===== src/rtl/wbm_pkg.sv =====
// Shared types and response status codes for the Wishbone command master.
package wbm_pkg;

    typedef enum logic [1:0] {
        IDLE    = 2'd0,
        BUS     = 2'd1,
        RELEASE = 2'd2,
        RESP    = 2'd3
    } wbm_state_e;

    localparam logic [1:0] WBM_OK      = 2'b00;
    localparam logic [1:0] WBM_ERR     = 2'b01;
    localparam logic [1:0] WBM_TIMEOUT = 2'b10;
    localparam logic [1:0] WBM_STUCK   = 2'b11;

endpackage


===== src/rtl/wbm_timeout_ctr.sv =====
// Cycle counter bounding time spent in BUS and RELEASE; expired at TIMEOUT_CYCLES-1.
module wbm_timeout_ctr
    import wbm_pkg::*;
#(
    parameter int unsigned TIMEOUT_CYCLES = 255
) (
    input  logic clk_i,
    input  logic rst_i,
    input  logic clr_i,
    input  logic en_i,
    output logic expired_o
);

    localparam int unsigned CW = $clog2(TIMEOUT_CYCLES);
    localparam logic [CW-1:0] LAST = CW'(TIMEOUT_CYCLES - 1);

    logic [CW-1:0] cnt_q;
    logic [CW-1:0] cnt_d;

    always_comb begin
        cnt_d = cnt_q;
        if (clr_i) begin
            cnt_d = '0;
        end else if (en_i) begin
            cnt_d = cnt_q + CW'(1);
        end
    end

    always_ff @(posedge clk_i or posedge rst_i) begin
        if (rst_i) begin
            cnt_q <= '0;
        end else begin
            cnt_q <= cnt_d;
        end
    end

    assign expired_o = (cnt_q == LAST);

endmodule


===== src/rtl/wbm_cmd_master.sv =====
// Single-outstanding Wishbone master: valid/ready command in, classic single cycle on
// the bus, waits for ack/err release, then presents a registered response.
module wbm_cmd_master
    import wbm_pkg::*;
#(
    parameter  int unsigned BUS_DATA_WIDTH = 32,
    parameter  int unsigned BUS_ADDR_WIDTH = 8,
    parameter  int unsigned TIMEOUT_CYCLES = 255,
    localparam int unsigned BYTE_ENABLES   = BUS_DATA_WIDTH / 8
) (
    input  logic                      wb_clk_i,
    input  logic                      wb_rst_i,
    input  logic                      cmd_valid_i,
    output logic                      cmd_ready_o,
    input  logic                      cmd_we_i,
    input  logic [BUS_ADDR_WIDTH-1:0] cmd_adr_i,
    input  logic [BUS_DATA_WIDTH-1:0] cmd_dat_i,
    input  logic [BYTE_ENABLES-1:0]   cmd_sel_i,
    output logic                      rsp_valid_o,
    input  logic                      rsp_ready_i,
    output logic [BUS_DATA_WIDTH-1:0] rsp_dat_o,
    output logic [1:0]                rsp_status_o,
    output logic                      wbm_cyc_o,
    output logic                      wbm_stb_o,
    output logic                      wbm_we_o,
    output logic [BYTE_ENABLES-1:0]   wbm_sel_o,
    output logic [BUS_ADDR_WIDTH-1:0] wbm_adr_o,
    output logic [BUS_DATA_WIDTH-1:0] wbm_dat_o,
    input  logic [BUS_DATA_WIDTH-1:0] wbm_dat_i,
    input  logic                      wbm_ack_i,
    input  logic                      wbm_err_i
);

    wbm_state_e                state_q;
    logic                      cmd_ready_q;
    logic                      rsp_valid_q;
    logic [BUS_DATA_WIDTH-1:0] rsp_dat_q;
    logic [1:0]                rsp_status_q;
    logic                      cyc_q;
    logic                      stb_q;
    logic                      we_q;
    logic [BYTE_ENABLES-1:0]   sel_q;
    logic [BUS_ADDR_WIDTH-1:0] adr_q;
    logic [BUS_DATA_WIDTH-1:0] dat_q;

    logic expired;
    logic bus_done;
    logic cnt_clr;
    logic cnt_en;

    assign bus_done = wbm_err_i | wbm_ack_i | expired;
    // Counter runs only while waiting in BUS or RELEASE; any BUS exit restarts it for RELEASE.
    assign cnt_clr  = (state_q == IDLE) || (state_q == RESP) || ((state_q == BUS) && bus_done);
    assign cnt_en   = !cnt_clr;

    wbm_timeout_ctr #(
        .TIMEOUT_CYCLES(TIMEOUT_CYCLES)
    ) u_timeout_ctr (
        .clk_i    (wb_clk_i),
        .rst_i    (wb_rst_i),
        .clr_i    (cnt_clr),
        .en_i     (cnt_en),
        .expired_o(expired)
    );

    always_ff @(posedge wb_clk_i or posedge wb_rst_i) begin
        if (wb_rst_i) begin
            state_q      <= IDLE;
            cmd_ready_q  <= 1'b1;
            rsp_valid_q  <= 1'b0;
            rsp_dat_q    <= '0;
            rsp_status_q <= WBM_OK;
            cyc_q        <= 1'b0;
            stb_q        <= 1'b0;
            we_q         <= 1'b0;
            sel_q        <= '0;
            adr_q        <= '0;
            dat_q        <= '0;
        end else begin
            case (state_q)
                IDLE: begin
                    if (cmd_valid_i) begin
                        we_q        <= cmd_we_i;
                        adr_q       <= cmd_adr_i;
                        dat_q       <= cmd_dat_i;
                        sel_q       <= cmd_sel_i;
                        cyc_q       <= 1'b1;
                        stb_q       <= 1'b1;
                        cmd_ready_q <= 1'b0;
                        state_q     <= BUS;
                    end
                end
                BUS: begin
                    if (bus_done) begin
                        // err outranks ack when both arrive together
                        if (wbm_err_i) begin
                            rsp_status_q <= WBM_ERR;
                            rsp_dat_q    <= '0;
                        end else if (wbm_ack_i) begin
                            rsp_status_q <= WBM_OK;
                            rsp_dat_q    <= we_q ? '0 : wbm_dat_i;
                        end else begin
                            rsp_status_q <= WBM_TIMEOUT;
                            rsp_dat_q    <= '0;
                        end
                        cyc_q   <= 1'b0;
                        stb_q   <= 1'b0;
                        we_q    <= 1'b0;
                        sel_q   <= '0;
                        state_q <= RELEASE;
                    end
                end
                RELEASE: begin
                    if (!wbm_ack_i && !wbm_err_i) begin
                        rsp_valid_q <= 1'b1;
                        state_q     <= RESP;
                    end else if (expired) begin
                        if (rsp_status_q == WBM_OK) begin
                            rsp_status_q <= WBM_STUCK;
                        end
                        rsp_valid_q <= 1'b1;
                        state_q     <= RESP;
                    end
                end
                RESP: begin
                    if (rsp_ready_i) begin
                        rsp_valid_q <= 1'b0;
                        cmd_ready_q <= 1'b1;
                        state_q     <= IDLE;
                    end
                end
                default: state_q <= IDLE;
            endcase
        end
    end

    assign cmd_ready_o  = cmd_ready_q;
    assign rsp_valid_o  = rsp_valid_q;
    assign rsp_dat_o    = rsp_dat_q;
    assign rsp_status_o = rsp_status_q;
    assign wbm_cyc_o    = cyc_q;
    assign wbm_stb_o    = stb_q;
    assign wbm_we_o     = we_q;
    assign wbm_sel_o    = sel_q;
    assign wbm_adr_o    = adr_q;
    assign wbm_dat_o    = dat_q;

endmodule


===== config.mk =====
export PLATFORM = ihp-sg13g2
export DESIGN_NAME = wbm_cmd_master
export DESIGN_NICKNAME = d
export VERILOG_FILES = /design/src/rtl/wbm_pkg.sv /design/src/rtl/wbm_timeout_ctr.sv /design/src/rtl/wbm_cmd_master.sv
export SDC_FILE = /design/constraint.sdc
export NUM_CORES = 1
export LEC_CHECK = 0
export BUFFER_PORTS_ARGS = -buffer_cell sg13g2_buf_2
export CORE_MARGIN = 20
export CORE_UTILIZATION = 30
export CTS_CLUSTER_SIZE = 4
export DETAILED_ROUTE_END_ITERATION = 8
export GPL_ROUTABILITY_DRIVEN = 0
export PLACE_DENSITY = 0.62
export SETUP_SLACK_MARGIN = 0.15
export SLEW_MARGIN = 20
export SYNTH_ARGS = -nofsm -noshare
export SYNTH_HDL_FRONTEND = slang
export SYNTH_HIERARCHICAL = 1
export SYNTH_SLANG_ARGS = --single-unit

===== constraint.sdc =====
create_clock -name wb_clk_i -period 2.44 [get_ports wb_clk_i]
set_input_delay 0.122 -clock wb_clk_i [delete_from_list [all_inputs] [get_ports wb_clk_i]]
set_output_delay 0.122 -clock wb_clk_i [all_outputs]
set_load 0.02 [all_outputs]

## After elaboration in Yosys (flattened, before gate mapping)

Cells that the tools add are included.

- $add $sub $neg: 1
- Equality and inequality tests: 11
- Multiplexer cells: 32
- Bitwise operators: 2
- Reduce and logical (&&, ||, !) cells: 19

Operators by type and width:

| cell | number |
|---|---|
| $mux 32 | 3 |
| $mux 2 | 11 |
| $ne 2x2->1 const B | 6 |
| $reduce_and 3->1 | 3 |
| $add 8x1->8 const B | 1 |
| $eq 8x8->1 const B | 1 |
| $mux 1 | 8 |
| $mux 4 | 2 |
| $mux 8 | 1 |
| $pmux 1 s2 | 4 |
| $pmux 2 s4 | 1 |
| $pmux 4 s2 | 1 |
| $reduce_bool 2->1 | 4 |
| $reduce_and 5->1 | 1 |
| $eq 2x2->1 const B | 2 |
| $logic_not 2->1 | 2 |
| $pmux 2 s2 | 1 |
| $reduce_and 2->1 | 2 |
| $reduce_and 4->1 | 1 |
| $ne 3x3->1 const B | 1 |
| $eq 2x1->1 const B | 1 |
| $logic_and 1x1->1 | 2 |
| $logic_not 1->1 | 2 |
| $logic_or 1x1->1 | 2 |
| $or 1x1->1 | 2 |

- Register bits: 92
- Input bits: 83
- Output and inout bits: 83
- Word-level logic and storage cells: 76

## Longest topological paths before layout

Gate-level depths: netlist (run 1).

- Depth after elaboration: 5
- Mapped depth: 9
- Depth with buffers taken out: 9

## Hierarchy

Netlist (run 1), hierarchy kept.

By module, submodules not included:

| module | instances | cells each | area each (sq um) | sequential area each (sq um) |
|---|---|---|---|---|
| wbm_cmd_master | 1 | 297 | 6618.9 | 4115.1 |
| wbm_timeout_ctr | 1 | 42 | 758.4 | 391.9 |

## Worst setup path before layout (run 1)

Ideal clock, no wire load.

- Path kind: register -> register
- From: reg u_timeout_ctr.cnt_q[2]
- To: reg u_timeout_ctr.cnt_q[7]
- Arrival time: 1.405 ns
- Slack: 0.916 ns
- Stages on the path, launching flop included: 10
- Buffers on the path: 1
- Period minus slack after synthesis: 1.524 ns
- Cells stage by stage: dfrbpq_1 > nand3_1 > nor4_1 > nor3_2 > a21oi_1 > buf_8 > nor2_2 > nor4_2 > xnor2_1 > nor2_1

- Cells in the longest elaborated chain, start to end: 5
- Elaborated cells between the ends (all ways): 6
- Those cells by class: add/sub: 1; eq/ne: 1; mux: 1; bitwise: 1; reduce/logical: 2

RTL lines:

| element | line | source |
|---|---|---|
| from (decl) | wbm_timeout_ctr.sv:17 | `logic [CW-1:0] cnt_q;` |
| from (signal assigned) | wbm_timeout_ctr.sv:33 | `cnt_q <= cnt_d;` |
| $eq 8x8->1 | wbm_timeout_ctr.sv:37 | `assign expired_o = (cnt_q == LAST);` |
| named net expired | wbm_cmd_master.sv:46 | `logic expired;` |
| $or 1x1->1 | wbm_cmd_master.sv:51 | `assign bus_done = wbm_err_i \| wbm_ack_i \| expired;` |
| $logic_and 1x1->1 | wbm_cmd_master.sv:53 | `assign cnt_clr = (state_q == IDLE) \|\| (state_q == RESP) \|\| ((state_q == BUS) && bus_done);` |
| $logic_or 1x1->1 | wbm_cmd_master.sv:53 |  |
| named net cnt_clr | wbm_cmd_master.sv:48 | `logic cnt_clr;` |
| $mux 8 | wbm_timeout_ctr.sv:22 | `if (clr_i) begin` |

The timed path passes the listed nets, and every way through them passes these cells.
A chain may end at the register's enable or synchronous reset.

## Worst setup path in the final report (run 1)

- From: reg u_timeout_ctr.cnt_q[2]
- To: reg rsp_dat_q[3] (netlist: rsp_dat_o[3])

- Cells in the longest elaborated chain, start to end: 3

RTL lines:

| element | line | source |
|---|---|---|
| $eq 8x8->1 | wbm_timeout_ctr.sv:37 |  |
| named net expired | wbm_cmd_master.sv:46 |  |
| $or 1x1->1 | wbm_cmd_master.sv:51 |  |
| $reduce_and 2->1 (no source line) | n/a |  |
| to (signal assigned) | wbm_cmd_master.sv:101 | `rsp_dat_q <= we_q ? '0 : wbm_dat_i;` |
| to (decl) | wbm_cmd_master.sv:37 | `logic [BUS_DATA_WIDTH-1:0] rsp_dat_q;` |

The timed path passes the listed nets, and every way through them passes these cells.

==> results of run 1 <==
layout make-up:
| cell class | count | area (um^2) | share of cell area, % |
|---|---|---|---|
| clock buffer | 17 | 749 | 7.14 |
| clock inverter | 4 | 21.8 | 0.207 |
| inverter | 43 | 234 | 2.23 |
| multi-input combinational | 184 | 2090 | 19.9 |
| sequential | 92 | 4510 | 42.9 |
| timing repair buffer | 271 | 2890 | 27.5 |
state kept, by name, indices dropped and copies added (netlist names):
signal and flops:
u_timeout_ctr/cnt_q 8, wbm_we_o 1, rsp_status_o 2, wbm_stb_o 1, wbm_dat_o 32, wbm_adr_o 8, state_q 2, cmd_ready_o 1
rsp_dat_o 32, wbm_sel_o 4, rsp_valid_o 1
per-layer routing:
layer	routed length [um]	GRT usage (%)	vias up	part of all wire, %
Metal2	9260	14.3	1516	54
Metal3	7660	9.55	33	45
Metal4	202	0	0	1.2
Metal1	-	-	1741	-
Metal5	0	0	-	0
per-stage QoR:
step	power, mW	setup slack [ns]	cell area, um^2
floorplan	4.51	0.655	7380
global placement	5.04	0.703	8610
detailed placement	5.07	0.595	8610
CTS	6.59	0.599	10300
global route	6.83	0.409	10500
finish	6.53	0.582	10500
placed cells by master (no fill, tap or decap):
cell / n
a21o_1: 1
a21oi_1: 3
a22oi_1: 2
and2_1: 1
buf_1: 34
buf_16: 16
buf_2: 169
buf_8: 1
dfrbpq_1: 92
dlygate4sd3_1: 68
inv_1: 47
mux2_1: 40
nand2_1: 14
nand2_2: 1
nand2b_1: 4
nand3_1: 35
nor2_1: 13
nor2_2: 1
nor2b_1: 2
nor2b_2: 3
nor3_1: 7
nor3_2: 2
nor4_1: 1
nor4_2: 2
o21ai_1: 43
or3_1: 1
xnor2_1: 6
xor2_1: 2
where the power goes:
part	switching, mW	internal (mW)
sequential	0.239	2.99
clock	0.457	0.985
combinational	1.01	0.844
timing repair:
| item | in CTS | in global routing |
|---|---|---|
| setup buffers | 0 | 0 |
| hold buffers | 55 | 13 |
| endpoints found under the hold margin | 55 | 13 |
| endpoints found under the setup margin | 0 | 0 |
cells by family (layout without fill, tap and decap cells):
kind of cell | after synthesis | in the layout | synth area share, %
DFF | 92 | 92 | 61.1
and+or+nand+nor | 87 | 87 | 10.8
buffers and inverters | 63 | 335 | 10.5
AOI/OAI and AO/OA | 49 | 49 | 6.12
muxes | 40 | 40 | 9.84
xor gates and xnor gates | 8 | 8 | 1.57
final timing paths:
path	from	endpoint	slack [ns]	cells after the start
min reg2reg	rsp_dat_o[23]	rsp_dat_o[23]	0.30	2
max in group asynchronous	wb_rst_i	rsp_dat_o[28]	1.65	4
max reg2reg	u_timeout_ctr/cnt_q[2]	rsp_dat_o[3]	0.58	9
min	cmd_dat_i[25]	wbm_dat_o[25]	0.02	2
max	u_timeout_ctr/cnt_q[2]	rsp_dat_o[3]	0.58	9
min in group asynchronous	wb_rst_i	u_timeout_ctr/cnt_q[6]	0.23	2
critical path: stages, from the launching register on:
cell and delay [ns]:
dfrbpq_1 0.22, nand3_1 0.20, nor4_1 0.44, nor3_2 0.13, nor2b_2 0.13, buf_2 0.16, buf_2 0.12, buf_1 0.15
nand3_1 0.13, o21ai_1 0.05
==> impl_metrics.json, run 1 <==
{
  "dp_cells": 522,
  "synthTopCellsByCount": "dfrbpq_1 (92), inv_1 (43), o21ai_1 (43), mux2_1 (40), nand3_1 (35)",
  "drtIter0Drc": 108,
  "hold_class": "in2reg",
  "insertion_delay_ns": 0.29,
  "p_leak_nw": 914,
  "finalWirelength_mm": 17.1,
  "firstDrtPassIters": 4,
  "drv_fanout": 1,
  "synth_cell_type_count": 27,
  "slew_violations": 0,
  "nWellTaps": 0,
  "yosys.area.top_type_share_pct": 61.1,
  "p_per_area_nw_per_um2": 623,
  "vias_per_cell": 5.38,
  "avgSynthCellArea_um2": 21.8,
  "rsz0062_at_grt": "false",
  "vias": 3290,
  "grt_overflow_total": 0,
  "cp-end-kind": "register",
  "skew_ns": 0.00295,
  "critical_path_class": "reg2reg",
  "ys_warn_count": 4,
  "status": "finished, violations left",
  "post-route-min-period_ns": 1.86,
  "nFillCells": 1362,
  "synth_area_leader_cell": "dfrbpq_1",
  "dp_hpwl_mm": 13.2,
  "grt_pass1_wl_mm": 25.0,
  "row_count": 40,
  "finalHoldViolations": 0,
  "clockRootBuffer": "buf_8",
  "yosys_most_used_dff": "dfrbpq_1",
  "grtUsageTotal_pct": 5.84,
  "grt_max_degree": 17,
  "die-area_um2": 38700,
  "violations": "fanout limit",
  "coreArea_um2": 23700,
  "cts_resized": 0,
  "drc": 0,
  "antenna_cells": 0,
  "peakVddDrop_uv": 3980,
  "tightest_slew_ns": 0.455,
  "ios": 166,
  "grt_pass1_vias": 3515,
  "clock-sinks": 92,
  "start_util_pct": 31.2,
  "maxCapViolCount": 0,
  "startpoint_type": "register",
  "synth_cells": 339,
  "clk_path_buf_depth": 2,
  "utilization_pct": 44.4,
  "crit_fanout": 8,
  "yosys-top-cells-area": "dfrbpq_1 (61%), mux2_1 (9.8%), o21ai_1 (5.3%)",
  "die_width_um": 197,
  "numCtsBuffers": 17,
  "setup_viol": 0,
  "required_ns": 2.61,
  "avgRoutedWirePerCell_um": 28.0,
  "synth_area_um2": 7380,
  "final_nets": 692,
  "final.setup.tns_ns": 0,
  "ant_nets": 0,
  "layout_worst_path_cycle_share_pct": 76.2,
  "ys_seq_elements": 92,
  "die_h_um": 197,
  "layout-drive-gt1-share_pct": 31.9,
  "holdWs_ns": 0.0172,
  "fmax_ghz": 0.538,
  "ys_seq_area_share_pct": 61.1,
  "maxSlewHeadroom_pct": 81.9,
  "syn_nets": 422,
  "cts_tree": "built",
  "cp.arrival_ns": 2.02,
  "cts.clk_slew.worst_paths_ns": 0.03,
  "synthToLayoutAreaGrowth_pct": 42.3,
  "antenna_found_initial": 0,
  "layoutNonFillerInstCount": 611,
  "numPortBuffers": 165,
  "cts_max_level": 4,
  "synth.most_common_cell": "dfrbpq_1"
}
Power figures use the tool's default switching activity.
==> inputs of run 2 (changes only) <==
--- a/config.mk
+++ b/config.mk
@@ -11,7 +11,7 @@
 export CTS_CLUSTER_SIZE = 4
 export DETAILED_ROUTE_END_ITERATION = 8
 export GPL_ROUTABILITY_DRIVEN = 0
-export PLACE_DENSITY = 0.62
+export PLACE_DENSITY = 0.64
 export SETUP_SLACK_MARGIN = 0.15
 export SLEW_MARGIN = 20
 export SYNTH_ARGS = -nofsm -noshare
==> constraint.sdc (replaced) <==
create_clock -name wb_clk_i -period 1.69 [get_ports wb_clk_i]
set_input_delay 0.0845 -clock wb_clk_i [delete_from_list [all_inputs] [get_ports wb_clk_i]]
set_output_delay 0.0845 -clock wb_clk_i [all_outputs]
set_load 0.02 [all_outputs]
==> impl_metrics.json, run 2 (same netlist as run 1, synthesis figures left out) <==
{
  "status": "finished, violations left",
  "violations": "fanout limit",
  "final.setup.tns_ns": 0,
  "tightest_slew_ns": 0.355,
  "cpPeakStageDelay_ns": 0.22,
  "avgRoutedWirePerCell_um": 28.1,
  "cp-end-kind": "register",
  "grt_overflow_total": 0,
  "coreArea_um2": 23700,
  "hold_class": "in2async",
  "dp_hpwl_mm": 13.1,
  "grtUsageTotal_pct": 6.16,
  "grt_pass1_vias": 3647,
  "cts_tree": "built",
  "final_nets": 710,
  "drv_fanout": 1,
  "slowest_stage": "dfrbpq_1",
  "insertion_delay_ns": 0.30,
  "clockRootBuffer": "buf_8",
  "drtIter0Drc": 75,
  "p_int_mw": 7.01,
  "nWellTaps": 0,
  "crit_chain": "nand2_1 > nor4_2 > nor3_2 > a21oi_1 > inv_1 > nor2_2 > or3_1 > xor2_1 > nor2_1",
  "swShare_pct": 26.3,
  "numPortBuffers": 165,
  "drc": 0,
  "die_width_um": 197,
  "grt_pass1_wl_mm": 26.5,
  "peakVddDrop_uv": 4540,
  "finalHoldViolations": 0,
  "cts_max_level": 4,
  "synthToLayoutAreaGrowth_pct": 45.7,
  "setup_ws_ns": 0.303,
  "clk_path_buf_depth": 2,
  "p_per_area_nw_per_um2": 885,
  "die-area_um2": 38700,
  "maxSlewHeadroom_pct": 85.8,
  "start_util_pct": 31.2,
  "p_leak_nw": 908,
  "antenna_found_initial": 0,
  "layout_commonest_cell": "buf_2",
  "row_count": 40,
  "layout_worst_path_cycle_share_pct": 82.1,
  "p_switching_mw": 2.50,
  "vias": 3377,
  "p_seq_share_pct": 49.2,
  "p_comb_share_pct": 28.9,
  "cts.clk_slew.worst_paths_ns": 0.03,
  "required_ns": 1.86,
  "die_h_um": 197,
  "power.share.clock_pct": 21.9,
  "numCtsBuffers": 17,
  "slew_violations": 0,
  "rsz0062_at_grt": "false",
  "place_ws_ns": 0.208,
  "ios": 166,
  "grt_max_degree": 17,
  "skew_ns": 0.00363,
  "postCtsSetupBuffers": 0,
  "ant_nets": 0,
  "post-route-min-period_ns": 1.39,
  "critical_path_class": "reg2reg",
  "clock-sinks": 92,
  "crit_fanout": 6,
  "nFillCells": 1309,
  "antenna_cells": 0,
  "finalWirelength_mm": 17.7,
  "startpoint_type": "register",
  "layout-drive-gt1-share_pct": 31.8,
  "most-common-layout-cells": "buf_2 (170), dfrbpq_1 (92), dlygate4sd3_1 (77)",
  "fmax_ghz": 0.721,
  "setup_viol": 0,
  "maxCapViolCount": 0,
  "vias_per_cell": 5.37,
  "firstDrtPassIters": 4,
  "cp.arrival_ns": 1.56
}
run 2: cell count changes in the layout (fill, tap and decap cells not counted), sizes merged:
cell / before / now
buf: 220 / 229
dlygate4sd3: 68 / 77
run 2: final timing paths:
check,from,to,cells past startpoint,slack [ns]
worst min-delay path,wb_rst_i,cmd_ready_o,2,0.03
worst min register to register,rsp_dat_o[16],rsp_dat_o[16],2,0.30
worst max-delay path,u_timeout_ctr/cnt_q[1],u_timeout_ctr/cnt_q[3],9,0.30
worst max register to register,u_timeout_ctr/cnt_q[1],u_timeout_ctr/cnt_q[3],9,0.30
max in group asynchronous,wb_rst_i,rsp_dat_o[19],5,1.09
min in group wb_clk_i,wbm_err_i,rsp_status_o[0],3,0.03
run 2: final cells by class:
cell class	instances	area (um^2)	share of cell area (%)
Sequential cell	92	4510	41.9
Timing Repair Buffer	289	3130	29.1
Multi-Input combinational cell	184	2100	19.6
Clock buffer	17	749	6.97
Inverter	43	236	2.19
Clock inverter	4	21.8	0.203
run 2: stage by stage:
stage	util (%)	area, um^2	instances	hold slack (ns)	power [mW]
floorplan	-	7380	339	0.180	6.50
global placement	36.8	8710	531	0.250	7.31
detailed placement	36.8	8710	531	0.252	7.35
CTS	45.4	10700	629	0.00944	9.60
global route	45.4	10700	629	0.00985	9.96
finish	45.4	10700	629	0.0282	9.51
run 2: what timing repair did:
action                                 4_1_cts  5_1_grt
resized for setup                            0        1
setup endpoints to repair                    0        9
hold buffers                                77        0
endpoints found under the hold margin       77        0
run 2: power groups by stage:
stage	Combinational [mW]	Sequential, mW	Clock [mW]
5_1_grt	2.98	4.76	2.22
3_3_place_gp	2.63	4.68	0
3_5_place_dp	2.66	4.70	0
6_report	2.75	4.68	2.08
4_1_cts	2.77	4.69	2.14
2_1_floorplan	1.34	5.16	0
run 2: metal layers:
layer / track usage [%] / share of wire [%] / wire length [um]
Metal2: 15.3 / 53 / 9450
Metal3: 9.90 / 46 / 8060
Metal4: 0.0572 / 1.0 / 177
Metal5: 0 / 0.051 / 9
run 2: critical path, delay by kind of cell, from the launching register on:
kind / cells / cell delay, ns
and+or+nand+nor: 6 / 0.67
DFF: 1 / 0.22
xor gates and xnor gates: 1 / 0.11
buffers and inverters: 1 / 0.12
AOI/OAI and AO/OA: 1 / 0.15
